Note: the PDK is modified. The flow below ran on IHP SG13G2 with a modified .lib file, in which the cells' delays, pin capacitances and power were randomly rescaled. The results are therefore not those of the original IHP SG13G2. The other PDK files (.lef, .gds, wire RC) are unchanged.

[src/rtl/ball_motion_ctrl_pkg.sv]
// Shared definitions for the ball motion controller: state and direction
// encodings, event vector layout and the motion-code helper.
package ball_motion_ctrl_pkg;

   typedef enum logic [1:0] {
      ST_IDLE  = 2'd0,
      ST_SERVE = 2'd1,
      ST_PLAY  = 2'd2,
      ST_PAUSE = 2'd3
   } ball_state_e;

   localparam int H_STOP_DEF = 11;
   localparam int V_STOP_DEF = 10;

   localparam logic DIR_LEFT  = 1'b0;
   localparam logic DIR_RIGHT = 1'b1;
   localparam logic DIR_UP    = 1'b0;
   localparam logic DIR_DOWN  = 1'b1;

   // Bit positions within the latched event vector
   localparam int EV_TOP    = 0;
   localparam int EV_BOTTOM = 1;
   localparam int EV_LEFT   = 2;
   localparam int EV_RIGHT  = 3;
   localparam int EV_PADDLE = 4;
   localparam int EV_W      = 5;

   function automatic logic [3:0] move_code(input logic [3:0] stop,
                                            input logic [3:0] speed,
                                            input logic       dir);
      return dir ? (stop + speed) : (stop - speed);
   endfunction

endpackage

[src/rtl/ball_event_latch.sv]
// Sticky set-on-pulse event flags. ev_now folds in the current-cycle pulse so
// a pulse coincident with frame_start is seen by that boundary.
module ball_event_latch #(
   parameter int W = 5
) (
   input  logic         clk,
   input  logic         ball_reset,
   input  logic         frame_start,
   input  logic         flush,
   input  logic [W-1:0] ev_in,
   output logic [W-1:0] ev_now
);

   logic [W-1:0] pend_q, pend_d;

   always_comb begin
      ev_now = pend_q | ev_in;
      pend_d = (frame_start || flush) ? '0 : ev_now;
   end

   always_ff @(posedge clk or posedge ball_reset) begin
      if (ball_reset) pend_q <= '0;
      else            pend_q <= pend_d;
   end

endmodule

[src/rtl/ball_motion_ctrl.sv]
// Serve/play/pause sequencer producing frame-aligned horizontal and vertical
// motion codes for the slipping-counter ball datapath.
module ball_motion_ctrl
   import ball_motion_ctrl_pkg::*;
#(
   parameter int H_STOP           = H_STOP_DEF,
   parameter int V_STOP           = V_STOP_DEF,
   parameter int INIT_SPEED       = 1,
   parameter int MAX_SPEED        = 4,
   parameter int HITS_PER_SPEEDUP = 4,
   parameter int PAUSE_FRAMES     = 60
) (
   input  logic       clk,
   input  logic       ball_reset,
   input  logic       frame_start,
   input  logic       serve_req,
   input  logic       serve_dir,
   input  logic       hit_top,
   input  logic       hit_bottom,
   input  logic       hit_left,
   input  logic       hit_right,
   input  logic       paddle_hit,
   output logic [3:0] h_move,
   output logic [3:0] v_move,
   output logic       ball_active,
   output logic       point_left,
   output logic       point_right,
   output logic [1:0] state
);

   localparam logic [3:0]  H_STOP4    = 4'(H_STOP);
   localparam logic [3:0]  V_STOP4    = 4'(V_STOP);
   localparam logic [3:0]  INIT_SPD   = 4'(INIT_SPEED);
   localparam logic [3:0]  MAX_SPD    = 4'(MAX_SPEED);
   localparam logic [7:0]  HIT_WRAP   = 8'(HITS_PER_SPEEDUP - 1);
   localparam logic [15:0] PAUSE_LOAD = 16'(PAUSE_FRAMES - 1);

   ball_state_e state_q, state_d;
   logic [3:0]  speed_q, speed_d;
   logic        hdir_q, hdir_d;
   logic        vdir_q, vdir_d;
   logic [7:0]  hit_cnt_q, hit_cnt_d;
   logic [15:0] pause_cnt_q, pause_cnt_d;
   logic [3:0]  h_move_q, h_move_d;
   logic [3:0]  v_move_q, v_move_d;
   logic        ball_active_q, ball_active_d;
   logic        point_left_q, point_left_d;
   logic        point_right_q, point_right_d;
   logic [EV_W-1:0] ev_in, ev_now;

   always_comb begin
      ev_in            = '0;
      ev_in[EV_TOP]    = hit_top;
      ev_in[EV_BOTTOM] = hit_bottom;
      ev_in[EV_LEFT]   = hit_left;
      ev_in[EV_RIGHT]  = hit_right;
      ev_in[EV_PADDLE] = paddle_hit;
   end

   // Events only matter during PLAY; anything seen elsewhere is discarded.
   ball_event_latch #(.W(EV_W)) u_ev_latch (
      .clk         (clk),
      .ball_reset  (ball_reset),
      .frame_start (frame_start),
      .flush       (state_q != ST_PLAY),
      .ev_in       (ev_in),
      .ev_now      (ev_now)
   );

   always_comb begin
      state_d       = state_q;
      speed_d       = speed_q;
      hdir_d        = hdir_q;
      vdir_d        = vdir_q;
      hit_cnt_d     = hit_cnt_q;
      pause_cnt_d   = pause_cnt_q;
      point_left_d  = 1'b0;
      point_right_d = 1'b0;

      case (state_q)
         ST_IDLE: begin
            if (serve_req) begin
               hdir_d    = serve_dir;
               vdir_d    = DIR_DOWN;
               speed_d   = INIT_SPD;
               hit_cnt_d = '0;
               state_d   = ST_SERVE;
            end
         end
         ST_SERVE: begin
            if (frame_start) state_d = ST_PLAY;
         end
         ST_PLAY: begin
            if (frame_start) begin
               if (ev_now[EV_LEFT]) begin
                  point_right_d = 1'b1;
                  pause_cnt_d   = PAUSE_LOAD;
                  state_d       = ST_PAUSE;
               end else if (ev_now[EV_RIGHT]) begin
                  point_left_d = 1'b1;
                  pause_cnt_d  = PAUSE_LOAD;
                  state_d      = ST_PAUSE;
               end else begin
                  if (ev_now[EV_PADDLE]) begin
                     hdir_d = ~hdir_q;
                     if (hit_cnt_q == HIT_WRAP) begin
                        hit_cnt_d = '0;
                        if (speed_q < MAX_SPD) speed_d = speed_q + 4'd1;
                     end else begin
                        hit_cnt_d = hit_cnt_q + 8'd1;
                     end
                  end
                  // Walls set direction outright; both at once cancel out.
                  if (ev_now[EV_TOP] && !ev_now[EV_BOTTOM])      vdir_d = DIR_DOWN;
                  else if (ev_now[EV_BOTTOM] && !ev_now[EV_TOP]) vdir_d = DIR_UP;
               end
            end
         end
         ST_PAUSE: begin
            if (frame_start) begin
               if (pause_cnt_q == '0) state_d = ST_IDLE;
               else                   pause_cnt_d = pause_cnt_q - 16'd1;
            end
         end
         default: state_d = ST_IDLE;
      endcase

      ball_active_d = (state_d == ST_PLAY);
      h_move_d      = ball_active_d ? move_code(H_STOP4, speed_d, hdir_d) : H_STOP4;
      v_move_d      = ball_active_d ? move_code(V_STOP4, speed_d, vdir_d) : V_STOP4;
   end

   always_ff @(posedge clk or posedge ball_reset) begin
      if (ball_reset) begin
         state_q       <= ST_IDLE;
         speed_q       <= '0;
         hdir_q        <= DIR_RIGHT;
         vdir_q        <= DIR_DOWN;
         hit_cnt_q     <= '0;
         pause_cnt_q   <= '0;
         h_move_q      <= H_STOP4;
         v_move_q      <= V_STOP4;
         ball_active_q <= 1'b0;
         point_left_q  <= 1'b0;
         point_right_q <= 1'b0;
      end else begin
         state_q       <= state_d;
         speed_q       <= speed_d;
         hdir_q        <= hdir_d;
         vdir_q        <= vdir_d;
         hit_cnt_q     <= hit_cnt_d;
         pause_cnt_q   <= pause_cnt_d;
         h_move_q      <= h_move_d;
         v_move_q      <= v_move_d;
         ball_active_q <= ball_active_d;
         point_left_q  <= point_left_d;
         point_right_q <= point_right_d;
      end
   end

   assign h_move      = h_move_q;
   assign v_move      = v_move_q;
   assign ball_active = ball_active_q;
   assign point_left  = point_left_q;
   assign point_right = point_right_q;
   assign state       = state_q;

endmodule

[config.mk]
export PLATFORM = ihp-sg13g2
export DESIGN_NAME = ball_motion_ctrl
export DESIGN_NICKNAME = d
export VERILOG_FILES = /design/src/rtl/ball_motion_ctrl_pkg.sv /design/src/rtl/ball_event_latch.sv /design/src/rtl/ball_motion_ctrl.sv
export SDC_FILE = /design/constraint.sdc
export NUM_CORES = 1
export LEC_CHECK = 0
export ABC_AREA = 1
export ABC_CLOCK_PERIOD_IN_PS = 2400
export BUFFER_PORTS_ARGS = -buffer_cell sg13g2_buf_2
export CORE_MARGIN = 22
export CORE_UTILIZATION = 50
export DETAILED_ROUTE_END_ITERATION = 10
export GPL_TIMING_DRIVEN = 0
export LIB_FILES = /design/modified/sg13g2_stdcell_typ_1p20V_25C.lib
export PLACE_DENSITY = 0.71
export SYNTH_ARGS = -nofsm -noshare
export SYNTH_HDL_FRONTEND = slang
export SYNTH_SLANG_ARGS = --single-unit
[constraint.sdc]
create_clock -name clk -period 2.4 [get_ports clk]
set_clock_uncertainty 0.1 [all_clocks]
set_input_delay 0.6 -clock clk [delete_from_list [all_inputs] [get_ports clk]]
set_output_delay 0.6 -clock clk [all_outputs]
set_load 0.05 [all_outputs]
[ihp-sg13g2_excerpts/config.mk]
# Some lines of ihp-sg13g2/config.mk
# A value set with ?= is a default, which the design's own settings replace.
export DONT_USE_CELLS += \
sg13g2_lgcp_1 \
sg13g2_sighold \
sg13g2_slgcp_1 \
sg13g2_dfrbp_2
export IO_PLACER_V ?= Metal2
export IO_PLACER_H ?= Metal3
export MIN_ROUTING_LAYER    ?= Metal2
export MAX_ROUTING_LAYER    ?= Metal5
[ihp-sg13g2_excerpts/tech.lef]
# Some lines of ihp-sg13g2/lef/sg13g2_tech.lef
LAYER Metal2
  TYPE ROUTING ;
  DIRECTION VERTICAL ;
  PITCH 0.48 ;
  WIDTH 0.20 ;
END Metal2
LAYER Metal3
  TYPE ROUTING ;
  DIRECTION HORIZONTAL ;
  PITCH 0.42 ;
  WIDTH 0.20 ;
END Metal3
LAYER Metal4
  TYPE ROUTING ;
  DIRECTION VERTICAL ;
  PITCH 0.48 ;
  WIDTH 0.20 ;
END Metal4
LAYER Metal5
  TYPE ROUTING ;
  DIRECTION HORIZONTAL ;
  PITCH 0.42 ;
  WIDTH 0.20 ;
END Metal5
# Some lines of ihp-sg13g2/lef/sg13g2_stdcell.lef
SITE CoreSite
  CLASS CORE ;
  SIZE 0.48 BY 3.78 ;
END CoreSite
[ihp-sg13g2_excerpts/setRC.tcl]
# Some lines of ihp-sg13g2/setRC.tcl
# kohm/um and pF/um, for estimates until the routed wires are extracted.
set_layer_rc -layer Metal2 -resistance 2.53519E-03 -capacitance 1.69121E-04
set_layer_rc -layer Metal3 -resistance 1.54329E-03 -capacitance 1.82832E-04
set_layer_rc -layer Metal4 -resistance 6.31424E-04 -capacitance 1.66454E-04
set_layer_rc -layer Metal5 -resistance 6.84051E-04 -capacitance 8.57431E-05
set_wire_rc -signal -resistance 2.07259E-03 -capacitance 1.73072E-04
set_wire_rc -clock -resistance 2.48603E-03 -capacitance 1.44812E-04
[ihp-sg13g2_excerpts/modified/cells.lib]
/* Modified .lib (not the original IHP SG13G2 values) */
/* An excerpt, not the whole library; the values are the modified ones that the flow read. It holds,
   for a selection of cell families, the type with the most total area after synthesis (run 1). Some
   cells of the worst setup path after synthesis (run 1) are included. Some of that path's arcs have
   their delay table, with only the index points near the path's slews and loads. Where several
   tables fit an arc's edges, the slowest sets its delay; tables that set no delay on this path are
   left out. The other tables are samples, cut to their first index points. Everything else is left
   out. */
/* /design/modified/sg13g2_stdcell_typ_1p20V_25C.lib (modified) */
library (sg13g2_stdcell_typ_1p20V_25C) {
  delay_model : table_lookup;
  capacitive_load_unit (1,pf);
  leakage_power_unit : "1pW";
  time_unit : "1ns";
  voltage_unit : "1V";
  nom_voltage : 1.2;
  power_lut_template (POWER_7x7ds1) {
    variable_1 : input_transition_time;
    variable_2 : total_output_net_capacitance;
  }
  lu_table_template (TIMING_DELAY_7x7ds1) {
    variable_1 : input_net_transition;
    variable_2 : total_output_net_capacitance;
  }
  power_lut_template (passive_POWER_7x1ds1) {
    variable_1 : input_transition_time;
  }
  cell (sg13g2_a21o_1) {
    area : 12.7008;
    cell_leakage_power : 202.619;
    pin (X) {
      direction : "output";
      function : "((A1*A2)+B1)";
      timing () {
        related_pin : "A1";
        timing_sense : positive_unate;
        timing_type : combinational;
        cell_rise (TIMING_DELAY_7x7ds1) {
          index_1 ("0.0186, 0.0966, 0.174");
          index_2 ("0.001, 0.0234, 0.039");
          values ( \
            "0.0589612, 0.110566, 0.142695", \
            "0.0851494, 0.136845, 0.168959", \
            "0.103709, 0.156224, 0.188363" \
          );
        }
      }
    }
    pin (A1) {
      direction : "input";
      capacitance : 0.00353285;
    }
    pin (A2) {
      direction : "input";
      capacitance : 0.00364954;
    }
    pin (B1) {
      direction : "input";
      capacitance : 0.00342112;
    }
  }
  cell (sg13g2_and2_1) {
    area : 9.072;
    pin (X) {
      direction : "output";
      function : "(A*B)";
      timing () {
        related_pin : "B";
        timing_sense : positive_unate;
        timing_type : combinational;
        cell_rise (TIMING_DELAY_7x7ds1) {
          index_1 ("0.0186, 0.0966");
          index_2 ("0.001, 0.0234, 0.039");
          values ( \
            "0.0439359, 0.0866183, 0.113644", \
            "0.0631048, 0.106277, 0.133337" \
          );
        }
      }
    }
    pin (A) {
      direction : "input";
      capacitance : 0.00266969;
    }
    pin (B) {
      direction : "input";
      capacitance : 0.00266293;
    }
  }
  cell (sg13g2_and3_1) {
    area : 12.7008;
    cell_leakage_power : 306.524;
    pin (X) {
      direction : "output";
      function : "(A*B*C)";
    }
    pin (A) {
      direction : "input";
      capacitance : 0.00266251;
    }
    pin (B) {
      direction : "input";
      capacitance : 0.00264013;
    }
    pin (C) {
      direction : "input";
      capacitance : 0.0026486;
    }
  }
  cell (sg13g2_buf_1) {
    area : 7.2576;
    pin (X) {
      direction : "output";
      function : "A";
      timing () {
        related_pin : "A";
        timing_sense : positive_unate;
        timing_type : combinational;
        cell_rise (TIMING_DELAY_7x7ds1) {
          index_1 ("0.0186, 0.0966");
          index_2 ("0.0234, 0.039");
          values ( \
            "0.0910989, 0.125524", \
            "0.11789, 0.152371" \
          );
        }
      }
    }
    pin (A) {
      direction : "input";
      capacitance : 0.00224076;
    }
  }
  cell (sg13g2_buf_16) {
    area : 45.36;
    cell_leakage_power : 1551.64;
    pin (X) {
      direction : "output";
      function : "A";
    }
    pin (A) {
      direction : "input";
      capacitance : 0.0168794;
    }
  }
  cell (sg13g2_dfrbpq_1) {
    area : 48.9888;
    cell_leakage_power : 658.566;
    pin (Q) {
      direction : "output";
      function : "IQ";
      timing () {
        related_pin : "CLK";
        timing_sense : non_unate;
        timing_type : rising_edge;
        cell_rise (TIMING_DELAY_7x7ds1) {
          index_1 ("0.0186, 0.0966, 0.174");
          index_2 ("0.001, 0.0234, 0.039");
          values ( \
            "0.15006, 0.212694, 0.254277", \
            "0.186128, 0.249314, 0.291009", \
            "0.21077, 0.27384, 0.315524" \
          );
        }
      }
    }
    pin (CLK) {
      direction : "input";
      capacitance : 0.00390525;
      internal_power () {
        rise_power (passive_POWER_7x1ds1) {
          index_1 ("0.0186, 0.0966");
          values ( \
            "0.00872697, 0.0084218" \
          );
        }
      }
    }
    pin (D) {
      direction : "input";
      capacitance : 0.00200166;
    }
    pin (RESET_B) {
      direction : "input";
      capacitance : 0.00717219;
    }
    ff (IQ,IQN) {
      clear : "RESET_B'";
      clocked_on : "CLK";
      next_state : "D";
    }
  }
  cell (sg13g2_inv_1) {
    area : 5.4432;
    cell_leakage_power : 122.856;
    pin (Y) {
      direction : "output";
      function : "!(A)";
      timing () {
        related_pin : "A";
        timing_sense : negative_unate;
        timing_type : combinational;
        cell_rise (TIMING_DELAY_7x7ds1) {
          index_1 ("0.0186, 0.0966");
          index_2 ("0.001, 0.0234, 0.039");
          values ( \
            "0.0150122, 0.0619747, 0.09354", \
            "0.0290784, 0.0929867, 0.12581" \
          );
        }
      }
      internal_power () {
        related_pin : "A";
        rise_power (POWER_7x7ds1) {
          index_1 ("0.0186, 0.0966");
          index_2 ("0.001, 0.0234");
          values ( \
            "0.00119951, 0.0015425", \
            "0.00119916, 0.00135157" \
          );
        }
      }
    }
    pin (A) {
      direction : "input";
      capacitance : 0.00387106;
    }
  }
  cell (sg13g2_nand2_1) {
    area : 7.2576;
    cell_leakage_power : 122.681;
    pin (Y) {
      direction : "output";
      function : "!(A*B)";
      timing () {
        related_pin : "A";
        timing_sense : negative_unate;
        timing_type : combinational;
        cell_rise (TIMING_DELAY_7x7ds1) {
          index_1 ("0.0186, 0.0966");
          index_2 ("0.001, 0.0234, 0.039");
          values ( \
            "0.0131764, 0.050379, 0.0754557", \
            "0.0253492, 0.0751175, 0.101089" \
          );
        }
      }
      internal_power () {
        related_pin : "B";
        rise_power (POWER_7x7ds1) {
          index_1 ("0.0186, 0.0966");
          index_2 ("0.001, 0.0234, 0.039");
          values ( \
            "0.00153452, 0.00165058, 0.00163117", \
            "0.00141451, 0.0015435, 0.00154758" \
          );
        }
      }
    }
    pin (A) {
      direction : "input";
      capacitance : 0.00352083;
    }
    pin (B) {
      direction : "input";
      capacitance : 0.00363331;
    }
  }
  cell (sg13g2_nand4_1) {
    area : 10.8864;
    pin (Y) {
      direction : "output";
      function : "!(A*B*C*D)";
      timing () {
        related_pin : "D";
        timing_sense : negative_unate;
        timing_type : combinational;
        cell_fall (TIMING_DELAY_7x7ds1) {
          index_1 ("0.0186, 0.0966, 0.174, 0.3294");
          index_2 ("0.001, 0.0234, 0.039");
          values ( \
            "0.0481147, 0.151316, 0.222395", \
            "0.0631005, 0.168191, 0.239479", \
            "0.07337, 0.181793, 0.253393", \
            "0.0884442, 0.205329, 0.278729" \
          );
        }
      }
    }
    pin (A) {
      direction : "input";
      capacitance : 0.00350266;
    }
    pin (B) {
      direction : "input";
      capacitance : 0.00367261;
    }
    pin (C) {
      direction : "input";
      capacitance : 0.00369547;
    }
    pin (D) {
      direction : "input";
      capacitance : 0.00365919;
    }
  }
  cell (sg13g2_nor2_1) {
    area : 7.2576;
    cell_leakage_power : 100.337;
    pin (Y) {
      direction : "output";
      function : "!(A+B)";
      timing () {
        related_pin : "B";
        timing_sense : negative_unate;
        timing_type : combinational;
        cell_rise (TIMING_DELAY_7x7ds1) {
          index_1 ("0.0186, 0.0966");
          index_2 ("0.001, 0.0234");
          values ( \
            "0.0265828, 0.125913", \
            "0.0437387, 0.152391" \
          );
        }
      }
    }
    pin (A) {
      direction : "input";
      capacitance : 0.00422655;
    }
    pin (B) {
      direction : "input";
      capacitance : 0.00405749;
    }
  }
  cell (sg13g2_o21ai_1) {
    area : 9.072;
    cell_leakage_power : 259.612;
    pin (Y) {
      direction : "output";
      function : "!((A1+A2)*B1)";
      timing () {
        related_pin : "B1";
        timing_sense : negative_unate;
        timing_type : combinational;
        when : "(!A1 * A2)";
        cell_rise (TIMING_DELAY_7x7ds1) {
          index_1 ("0.0186, 0.0966");
          index_2 ("0.001, 0.0234, 0.039");
          values ( \
            "0.0165131, 0.0654337, 0.0983751", \
            "0.031495, 0.0927713, 0.126429" \
          );
        }
      }
    }
    pin (A1) {
      direction : "input";
      capacitance : 0.00364127;
    }
    pin (A2) {
      direction : "input";
      capacitance : 0.00360785;
    }
    pin (B1) {
      direction : "input";
      capacitance : 0.0034664;
    }
  }
  cell (sg13g2_xnor2_1) {
    area : 14.5152;
    cell_leakage_power : 329.156;
    pin (Y) {
      direction : "output";
      function : "!(A^B)";
      timing () {
        related_pin : "A";
        timing_sense : non_unate;
        timing_type : combinational;
        cell_rise (TIMING_DELAY_7x7ds1) {
          index_1 ("0.0186, 0.0966");
          index_2 ("0.001, 0.0234, 0.039");
          values ( \
            "0.0353575, 0.12117, 0.179626", \
            "0.0532596, 0.142079, 0.200771" \
          );
        }
      }
    }
    pin (A) {
      direction : "input";
      capacitance : 0.00758942;
    }
    pin (B) {
      direction : "input";
      capacitance : 0.00686922;
    }
  }
}
(results with the modified .lib)
-- Cells and area after synthesis (run 1), for the excerpt's cell types
- cells by type (cell ; number ; area (µm²)):
    dfrbpq_1 ; 48 ; 2351.5
    nand2_1 ; 59 ; 428.2
    inv_1 ; 57 ; 310.3
    nor2_1 ; 22 ; 159.7
    nand4_1 ; 14 ; 152.4
    o21ai_1 ; 13 ; 117.9
    xnor2_1 ; 8 ; 116.1
    a21o_1 ; 6 ; 76.2
    buf_16 ; 1 ; 45.4
    and3_1 ; 2 ; 25.4
    buf_1 ; 3 ; 21.8
    and2_1 ; 1 ; 9.1
    types not in the excerpt (14) ; 69 ; 687.6
    total ; 303 ; 4501.5

-- Cell delays on the worst setup path before layout (run 1)
Ideal clock, no wire load.
- kind: input to register
- input arrival: 0.6000 ns
- arcs (cell ; timing arc ; edge in and out ; input transition (ns) ; output load (pF) ; arc delay (ns) ; arrival at the output (ns)):
    nor2_1 ; B->Y ; fall->rise ; 0.0000 ; 0.0111 ; 0.0661 ; 0.6661
    and2_1 ; B->X ; rise->rise ; 0.0812 ; 0.0142 ; 0.0848 ; 0.7509
    nand2b_1 ; B->Y ; rise->fall ; 0.0440 ; 0.0114 ; 0.0529 ; 0.8037
    nor2_1 ; B->Y ; fall->rise ; 0.0465 ; 0.0154 ; 0.0987 ; 0.9025
    nand4_1 ; D->Y ; rise->fall ; 0.1095 ; 0.0034 ; 0.0760 ; 0.9785
    o21ai_1 ; B1->Y ; fall->rise ; 0.0464 ; 0.0023 ; 0.0249 ; 1.0033
    buf_1 ; A->X ; rise->rise ; 0.0421 ; 0.0286 ; 0.1107 ; 1.1140
    nand2_1 ; B->Y ; rise->fall ; 0.0986 ; 0.0069 ; 0.0511 ; 1.1651
    nand2_1 ; A->Y ; fall->rise ; 0.0342 ; 0.0036 ; 0.0202 ; 1.1853
    nand2_1 ; A->Y ; rise->fall ; 0.0217 ; 0.0035 ; 0.0241 ; 1.2094
    nand2_1 ; A->Y ; fall->rise ; 0.0198 ; 0.0038 ; 0.0180 ; 1.2274
    nand4_1 ; D->Y ; rise->fall ; 0.0183 ; 0.0038 ; 0.0610 ; 1.2884
    inv_1 ; A->Y ; fall->rise ; 0.0521 ; 0.0020 ; 0.0234 ; 1.3118
- arrival: 1.3118 ns
- required time: 2.1899 ns
- slack: 0.8781 ns

(results with the modified .lib)
==> results.toml, run 1 <==
[outcome]
status = "finished clean"

[drt]
wl_per_cell_um = 20.7
wirelength_um = 7210
metal4WireLength_um = 150
wl_metal2_um = 3930
final_antenna_net_count = 0
firstDrtPassIters = 4
viasPerCell = 5.66
drc_errors = 0
wl_metal3_um = 3120
drtIter0Drc = 77
num_vias = 1977

[critical_path]
path_depth = 16
cp.arrival_ps = 1870
crit_type = "reg2reg"
critical_path.top_delay_family = "simple AND/OR/NAND/NOR gates"
crit_path_end_kind = "flip-flop"
slowest_stage = "dfrbpq_1"
cp_max_fo = 8
cp_cell_sequence = "nor2_2, nand4_1, nor2b_2, nand4_1, nor2b_2, nand4_1, nor2b_2, nand3_1, nand2_1, nand2_2, buf_1, inv_4, buf_16, buf_1, nand2_1, nand2_1"
critical_path_required_ps = 2380
worstPathBufferInverterCount = 4
rr_worst_depth = 16
cp-start-kind = "flip-flop"
crit_path_max_incr_delay_ps = 210

[logic_synthesis]
yosys-top-cells-area = "dfrbpq_1 (52%), nand2_1 (9.5%), inv_1 (6.9%)"
yosysUniqueCellTypes = 26
yosys-top-cells-count = "nand2_1 (59), inv_1 (57), dfrbpq_1 (48), nand3_1 (28), nor2_1 (22)"
netlist_area_um2 = 4500
ys_warn_count = 1
synth_nets = 313
syn_inst = 303
synth.most_common_cell = "nand2_1"
ys_seq_elements = 48
netlist.area_leader.share = 0.522
yosys_most_used_dff = "dfrbpq_1"
avgSynthCellArea_um2 = 14.9
synth-seq-area-share = 0.522
yosysTopAreaCell = "dfrbpq_1"

[die]
initial_core_util = 0.525
boundaryPins = 23
core_um2 = 8580
die_x_um = 139
num_rows = 24
taps = 0
fp.dieArea_um2 = 19300
die_y_um = 139

[placed_design]
dp_hpwl_um = 5570
dp.cells = 340
portBuffers = 22
gp_congestion = 0.498

[clocking]
htreeDepth = 3
clock-root-buffer = "buf_4"
clock_latency_ps = 180
cts_made_buffers = 9
postCtsResizedCells = 0
cts_buffer_depth = 2
clk_pin_slew_worst_paths_ps = 40
cts_setup_buffers = 0
cts_hold_buf = 0
clock_sinks = 48
cts_tree = "built"

[pwr]
p_seq_frac = 0.491
cell_internal_pwr_uw = 1470
clkPwrFrac = 0.166
p_sw_frac = 0.349
peakVddDrop_uv = 3520
leakagePower_uw = 0.321
switchingPower_uw = 790
comb_power_share = 0.344
power_density_nw_per_um2 = 457

[global_route]
grt_max_degree = 9
grt_usage = 0.0542
grt.overflow.total = 0
grt_pass1_vias = 2010
grt_pass1_wl_um = 11800
antenna_found_initial = 0

[sta]
slew_headroom = 0.905
fanout_violations = 0
period_share = 0.788
maxSlewViolCount = 0
timing.final.crit_period_ps = 1890
worst_pin_slew_ps = 238
fin_tns_setup_ps = 0
rsz0062_at_grt = "false"
max_freq_mhz = 529
hold_viol = 0
finalSetupViolCount = 0

[cells_and_area]
drive_above_1_share = 0.135
area_growth_pct = 9.75
num-nets-final = 361
diodes = 0
fin_cells = 349

[run]
cap_violations = 0

[min_path]
min_path_cells = 1
hp-class = "reg2reg"
==> logic make-up after synthesis <==
logic type | synth area share
compound gates | 0.0580
xor+xnor | 0.0290
buf+inv | 0.0915
flops | 0.522
simple gates | 0.299
==> layout by cell type (no fill, tap or decap) <==
cell type   n
nor2_2      1
nor2_1     22
xnor2_1     8
nand2b_1   10
buf_1      18
nand2_2     9
nand2_1    59
o21ai_1    13
inv_4       1
buf_8       1
dfrbpq_1   48
nand3_1    28
buf_4       9
nand4_1    14
buf_16      1
buf_2      22
a22oi_1     2
inv_1      57
a21o_1      6
and2_1      1
nand3b_1    1
nor4_1      2
and3_1      2
a21oi_1     5
nor3_1      3
nor2b_1     2
xor2_1      1
nor2b_2     3
==> metrics by stage <==
step | setup WS [ps] | area [um2] | utilization | total power, uW | hold WS [ps]
after floorplan | 646 | 4500 | - | 1690 | 126
after global placement | 356 | 4700 | 0.548 | 1850 | 135
after detailed placement | 529 | 4810 | 0.561 | 1900 | 135
after CTS | 505 | 4940 | 0.576 | 2280 | 146
after global routing | 382 | 4940 | 0.576 | 2390 | 151
final | 509 | 4940 | 0.576 | 2260 | 146
==> power groups by stage <==
stage                     combinational, uW  sequential [uW]  clock (uW)
final                                   777             1110         374
after CTS                               784             1110         387
after detailed placement                782             1120           0
after floorplan                         524             1170           0
after global placement                  729             1120           0
after global routing                    853             1120         411
==> area by class of cell <==
| class | instances | area (um2) |
|---|---|---|
| multi-input cells | 192 | 1740 |
| fillers | 471 | 3640 |
| clock buffers | 9 | 131 |
| plain buffers | 5 | 90.7 |
| flip-flops and latches | 48 | 2350 |
| inverters | 58 | 321 |
| repair buffers | 37 | 308 |
==> path summary, 6_finish.rpt <==
check	from	endpoint	slack, ps
setup / recovery	pause_cnt_q[0]	pause_cnt_q[0]	510
hold / removal	u_ev_latch.pend_q[2]	point_left	150
setup reg to reg	pause_cnt_q[0]	pause_cnt_q[0]	510
hold reg to reg	u_ev_latch.pend_q[2]	point_left	150
max in group asynchronous	ball_reset	pause_cnt_q[11]	1200
min in group asynchronous	ball_reset	pause_cnt_q[5]	650
==> per-layer routing <==
layer | share of wire | vias up | GRT usage
Metal5 | 0 | - | 0
Metal1 | - | 1092 | -
Metal4 | 0.021 | 0 | 0
Metal3 | 0.43 | 28 | 0.0814
Metal2 | 0.55 | 857 | 0.143
==> flip-flops by register name, indices dropped and copies added (netlist names) <==
signal and flops:
h_move 4, point_right 1, pause_cnt_q 16, ball_active 1, v_move 4, hdir_q 1
hit_cnt_q 8, point_left 1, speed_q 4, u_ev_latch.pend_q 5, state 2, vdir_q 1
==> worst register-to-register path: cells and delay by family, from the launching register on <==
kind	cells	stage delay, ps
simple gates	12	1020
flops	1	210
buf+inv	4	440
No activity file was read; power rests on OpenSTA's default activity.
==> inputs of run 2 (changes only) <==
--- a/config.mk
+++ b/config.mk
@@ -6,14 +6,14 @@
 export NUM_CORES = 1
 export LEC_CHECK = 0
 export ABC_AREA = 1
-export ABC_CLOCK_PERIOD_IN_PS = 2400
+export ABC_CLOCK_PERIOD_IN_PS = 1590
 export BUFFER_PORTS_ARGS = -buffer_cell sg13g2_buf_2
 export CORE_MARGIN = 22
 export CORE_UTILIZATION = 50
 export DETAILED_ROUTE_END_ITERATION = 10
 export GPL_TIMING_DRIVEN = 0
 export LIB_FILES = /design/modified/sg13g2_stdcell_typ_1p20V_25C.lib
-export PLACE_DENSITY = 0.71
+export PLACE_DENSITY = 0.74
 export SYNTH_ARGS = -nofsm -noshare
 export SYNTH_HDL_FRONTEND = slang
 export SYNTH_SLANG_ARGS = --single-unit
==> constraint.sdc (replaced) <==
create_clock -name clk -period 1.59 [get_ports clk]
set_clock_uncertainty 0.1 [all_clocks]
set_input_delay 0.3975 -clock clk [delete_from_list [all_inputs] [get_ports clk]]
set_output_delay 0.3975 -clock clk [all_outputs]
set_load 0.05 [all_outputs]
(results with the modified .lib)
==> results.toml, run 2 (synthesized netlist as in run 1, its figures left out) <==
[outcome]
status = "finished clean"

[critical_path]
cp-start-kind = "flip-flop"
crit_path_max_incr_delay_ps = 190
critical_path_required_ps = 1560
worstSetupStartpoint = "pause_cnt_q[0]"
cp_max_fo = 3
cp_cell_sequence = "nor2_2, nand4_1, buf_1, buf_1, buf_1, buf_1, buf_1, buf_1, buf_1, buf_1, buf_1, buf_1, buf_1, buf_1, buf_1, buf_1, buf_1, buf_2, a21oi_2, nand2b_1, o21ai_1"
r2r_start = "pause_cnt_q[0]"
cp.arrival_ps = 1520
cpMostUsedCell = "buf_1"
slowest_stage = "dfrbpq_2"
crit_path_end_kind = "flip-flop"
crit_type = "reg2reg"

[cells_and_area]
mostFrequentLayoutCell = "nand2_1"
top_regs = "pause_cnt_q x16, hit_cnt_q x8, u_ev_latch.pend_q x5"
area_growth_pct = 14.8
num-nets-final = 388
diodes = 0
largest_reg_flops = 16
largest-register = "pause_cnt_q"
finish.utilization = 0.602
drive_above_1_share = 0.154
mostFrequentLayoutCells = "nand2_1 (59), inv_1 (55), dfrbpq_1 (44), buf_1 (41), nand3_1 (28)"
fin_area_um2 = 5170
fillers = 457

[global_route]
use_metal3 = 0.0745
grt_pass1_wl_um = 12100
grt-busiest-layer = "Metal2"
grt_usage = 0.0552
antenna_found_initial = 0
use_metal4 = 0.00290
grtUsagemetal2 = 0.154
grt_max_degree = 9
grt.overflow.total = 0
grt_pass1_vias = 2046

[drt]
final_antenna_net_count = 0
metal4WireLength_um = 373
num_vias = 2160
wl_metal2_um = 4330
wirelength_um = 7580
wl_per_cell_um = 20.1
drtIter0Drc = 123
viasPerCell = 5.74
drc_errors = 0
wl_metal3_um = 2880
firstDrtPassIters = 4

[sta]
fanout_violations = 0
worst_pin_slew_ps = 242
max_freq_mhz = 646
timing.final.crit_period_ps = 1550
period_share = 0.974
finalSetupViolCount = 0
slew_headroom = 0.904
holdWs_ps = 148
setup_ws_ps = 41.3
maxSlewViolCount = 0
hold_viol = 0

[pwr]
p_seq_frac = 0.476
comb_power_share = 0.368
switchingPower_uw = 1230
leakagePower_uw = 0.306
finalPower_uw = 3540
clkPwrFrac = 0.156
p_sw_frac = 0.349
cell_internal_pwr_uw = 2300
power_density_nw_per_um2 = 684
peakVddDrop_uv = 6250

[clocking]
cts_made_buffers = 9
clock-root-buffer = "buf_4"
htreeDepth = 3
clk_pin_slew_worst_paths_ps = 40
cts_buffer_depth = 2
clock_latency_ps = 180
cts_hold_buf = 0
cts_tree = "built"
clock_sinks = 48

[placed_design]
gp_congestion = 0.478
dpl_cell_area_um2 = 4820
dp_hpwl_um = 5530
portBuffers = 22
place_ws_ps = -262

[die]
boundaryPins = 23
fp.dieArea_um2 = 19300
initial_core_util = 0.525
die_x_um = 139
num_rows = 24
taps = 0
die_y_um = 139
core_um2 = 8580

[min_path]
hp-class = "reg2reg"
min_from = "pause_cnt_q[15]"

[run]
cap_violations = 0
==> run 2: cell types whose count changed in the layout (fill, tap and decap cells not counted), sizes merged <==
cell and change:
buf +27
==> run 2: area by class of cell <==
cell class / instances / area, um2 / share of cell area
plain buffers: 5 / 90.7 / 0.0176
inverters: 58 / 325 / 0.0629
clock buffers: 9 / 131 / 0.0253
flip-flops and latches: 48 / 2360 / 0.457
repair buffers: 64 / 517 / 0.100
multi-input cells: 192 / 1740 / 0.338
==> run 2: worst max-delay path, delay by kind of cell (launching register included) <==
family	cells	cell delay [ps]
buf+inv	16	840
simple gates	3	210
compound gates	2	80
flops	1	190
==> run 2: per-stage QoR <==
step           cells  setup TNS (ps)
6_report         376               0
5_1_grt          376           -18.0
4_1_cts          370               0
3_5_place_dp     341           -2510
3_3_place_gp     325          -11650
2_1_floorplan    303               0
==> run 2: repair_timing <==
item                                   in CTS  in global routing
setup buffers                              20                  8
setup endpoints to repair                  13                 12
resized for setup                           4                  8
pin swaps                                   3                  3
endpoints found under the hold margin       0                  0
==> run 2: layer usage <==
metal	vias up	share of wire
Metal4	0	0.049
Metal1	1149	-
Metal5	-	0
Metal2	945	0.57
Metal3	66	0.38
==> run 2: power by group through the flow <==
stage                     registers [uW]  clock network, uW  logic (uW)
after floorplan                     1760                  0         790
after global routing                1700                606        1420
after CTS                           1680                565        1250
after detailed placement            1690                  0        1170
after global placement              1690                  0        1090
final                               1680                551        1300
==> run 2: final timing paths <==
path / slack (ps) / end / cells past startpoint
setup / recovery: 40 / pause_cnt_q[5] / 21
hold / removal: 150 / pause_cnt_q[15] / 2
setup reg to reg: 40 / pause_cnt_q[5] / 21
hold reg to reg: 150 / pause_cnt_q[15] / 2
max in group asynchronous: 490 / v_move[3] / 5
min in group asynchronous: 380 / pause_cnt_q[4] / 3
==> inputs of run 3 (changes only) <==
--- a/config.mk
+++ b/config.mk
@@ -6,14 +6,14 @@
 export NUM_CORES = 1
 export LEC_CHECK = 0
 export ABC_AREA = 1
-export ABC_CLOCK_PERIOD_IN_PS = 1590
 export BUFFER_PORTS_ARGS = -buffer_cell sg13g2_buf_2
+export CORE_ASPECT_RATIO = 0.75
 export CORE_MARGIN = 22
-export CORE_UTILIZATION = 50
+export CORE_UTILIZATION = 30
 export DETAILED_ROUTE_END_ITERATION = 10
 export GPL_TIMING_DRIVEN = 0
 export LIB_FILES = /design/modified/sg13g2_stdcell_typ_1p20V_25C.lib
-export PLACE_DENSITY = 0.74
+export PLACE_DENSITY = 0.48
 export SYNTH_ARGS = -nofsm -noshare
 export SYNTH_HDL_FRONTEND = slang
 export SYNTH_SLANG_ARGS = --single-unit
(results with the modified .lib)
==> results.toml, run 3 (synthesized netlist as in run 1, its figures left out) <==
[global_route]
grt.overflow.total = 0
grt_usage = 0.0451
grt_pass1_vias = 2219
grt_max_degree = 9
antenna_found_initial = 0
grt_pass1_wl_um = 13800

[cells_and_area]
mostFrequentLayoutCell = "nand2_1"
diodes = 0
finish.utilization = 0.373
num-nets-final = 402
largest-register = "pause_cnt_q"
top_regs = "pause_cnt_q x16, hit_cnt_q x8, u_ev_latch.pend_q x5"
drive_above_1_share = 0.154
area_growth_pct = 19.5
fin_area_um2 = 5380
mostFrequentLayoutCells = "nand2_1 (59), inv_1 (55), buf_1 (52), dfrbpq_1 (44), nand3_1 (28)"
largest_reg_flops = 16
fillers = 926
fin_cells = 390

[critical_path]
cpMostUsedCell = "buf_1"
slowest_stage = "dfrbpq_2"
crit_path_max_incr_delay_ps = 190
critical_path_required_ps = 1520
crit_type = "reg2reg"
cp-start-kind = "flip-flop"
critical_path.top_delay_family = "buffers and inverters"
worstPathBufferInverterCount = 13
cp_cell_sequence = "nor2_2, nand4_1, buf_2, nor2b_2, nand4_1, buf_1, buf_1, buf_1, buf_1, buf_1, buf_1, buf_1, buf_1, buf_1, buf_1, buf_1, buf_1, xnor2_1, nand3_1, nand2_1"
cp_max_fo = 3
crit_path_end_kind = "flip-flop"
cp.arrival_ps = 1460

[die]
die_x_um = 185
num_rows = 27
boundaryPins = 23
fp.dieArea_um2 = 27800
die_y_um = 150
initial_core_util = 0.313
taps = 0
core_um2 = 14400

[sta]
hold_viol = 0
worst_pin_slew_ps = 256
fin_tns_setup_ps = 0
maxSlewViolCount = 0
slew_headroom = 0.898
timing.final.crit_period_ps = 1530
max_freq_mhz = 654
fanout_violations = 0
period_share = 0.961
rsz0062_at_grt = "true"
holdWs_ps = 139
finalSetupViolCount = 0

[drt]
metal4WireLength_um = 184
num_vias = 2180
firstDrtPassIters = 4
wirelength_um = 9110
final_antenna_net_count = 0
viasPerCell = 5.59
wl_metal3_um = 4090
drtIter0Drc = 158
wl_metal2_um = 4830
wl_per_cell_um = 23.4
drc_errors = 0

[placed_design]
dp.cells = 342
dpl_cell_area_um2 = 4820
portBuffers = 22
gp_congestion = 0.461
dp_hpwl_um = 6270

[clocking]
cts_buffer_depth = 2
clock_latency_ps = 140
cts_made_buffers = 9
htreeDepth = 3
clk_pin_slew_worst_paths_ps = 30
cts_hold_buf = 0
clock-root-buffer = "buf_8"
clock_sinks = 48
cts_tree = "built"

[pwr]
peakVddDrop_uv = 7800
leakagePower_uw = 0.747
power_density_nw_per_um2 = 735

[min_path]
hp-class = "reg2reg"

[run]
cap_violations = 0

[outcome]
status = "finished clean"
==> run 3: routing by layer <==
metal,global-route usage,share of wire,vias to the layer above
Metal1,-,-,1170
Metal2,0.111,0.53,980
Metal3,0.0738,0.45,30
Metal4,0,0.020,0
Metal5,0,0,-
==> run 3: area by class of cell <==
type / instances / area [um2] / share of cell area
Sequential cell: 48 / 2360 / 0.439
Multi-Input combinational cell: 192 / 1740 / 0.323
Timing Repair Buffer: 78 / 653 / 0.121
Inverter: 58 / 325 / 0.0604
Clock buffer: 9 / 212 / 0.0395
Buffer: 5 / 90.7 / 0.0169
==> run 3: tightest hold or removal path, stage by stage, from the launching register on <==
cell and delay, ps:
dfrbpq_1 170, nand2_1 30, inv_1 20
==> run 3: power by group <==
group          internal (uW)  switching [uW]
Sequential              1570             121
Clock                    510             344
Combinational            536             869
==> run 3: repair_timing <==
action	in CTS	in global routing
setup buffers	23	21
endpoints found under the setup margin	22	21
pin swaps	4	5
cloned	0	0
gates resized for setup	4	12
==> run 3: worst paths after layout <==
path	to	slack [ps]	depth (start not counted)	startpoint
worst min-delay path	pause_cnt_q[15]	140	2	pause_cnt_q[15]
worst max-delay path	pause_cnt_q[9]	60	20	pause_cnt_q[0]
worst max register to register	pause_cnt_q[9]	60	20	pause_cnt_q[0]
max in group asynchronous	u_ev_latch.pend_q[0]	440	5	ball_reset
worst min register to register	pause_cnt_q[15]	140	2	pause_cnt_q[15]
min in group asynchronous	speed_q[3]	570	4	ball_reset
==> run 3: stage by stage <==
stage	total power, uW	setup slack, ps
after floorplan	2550	38.3
after global placement	2820	-336
after detailed placement	2910	-355
after CTS	3860	12.1
after global routing	4180	-7.40
final	3960	61.4
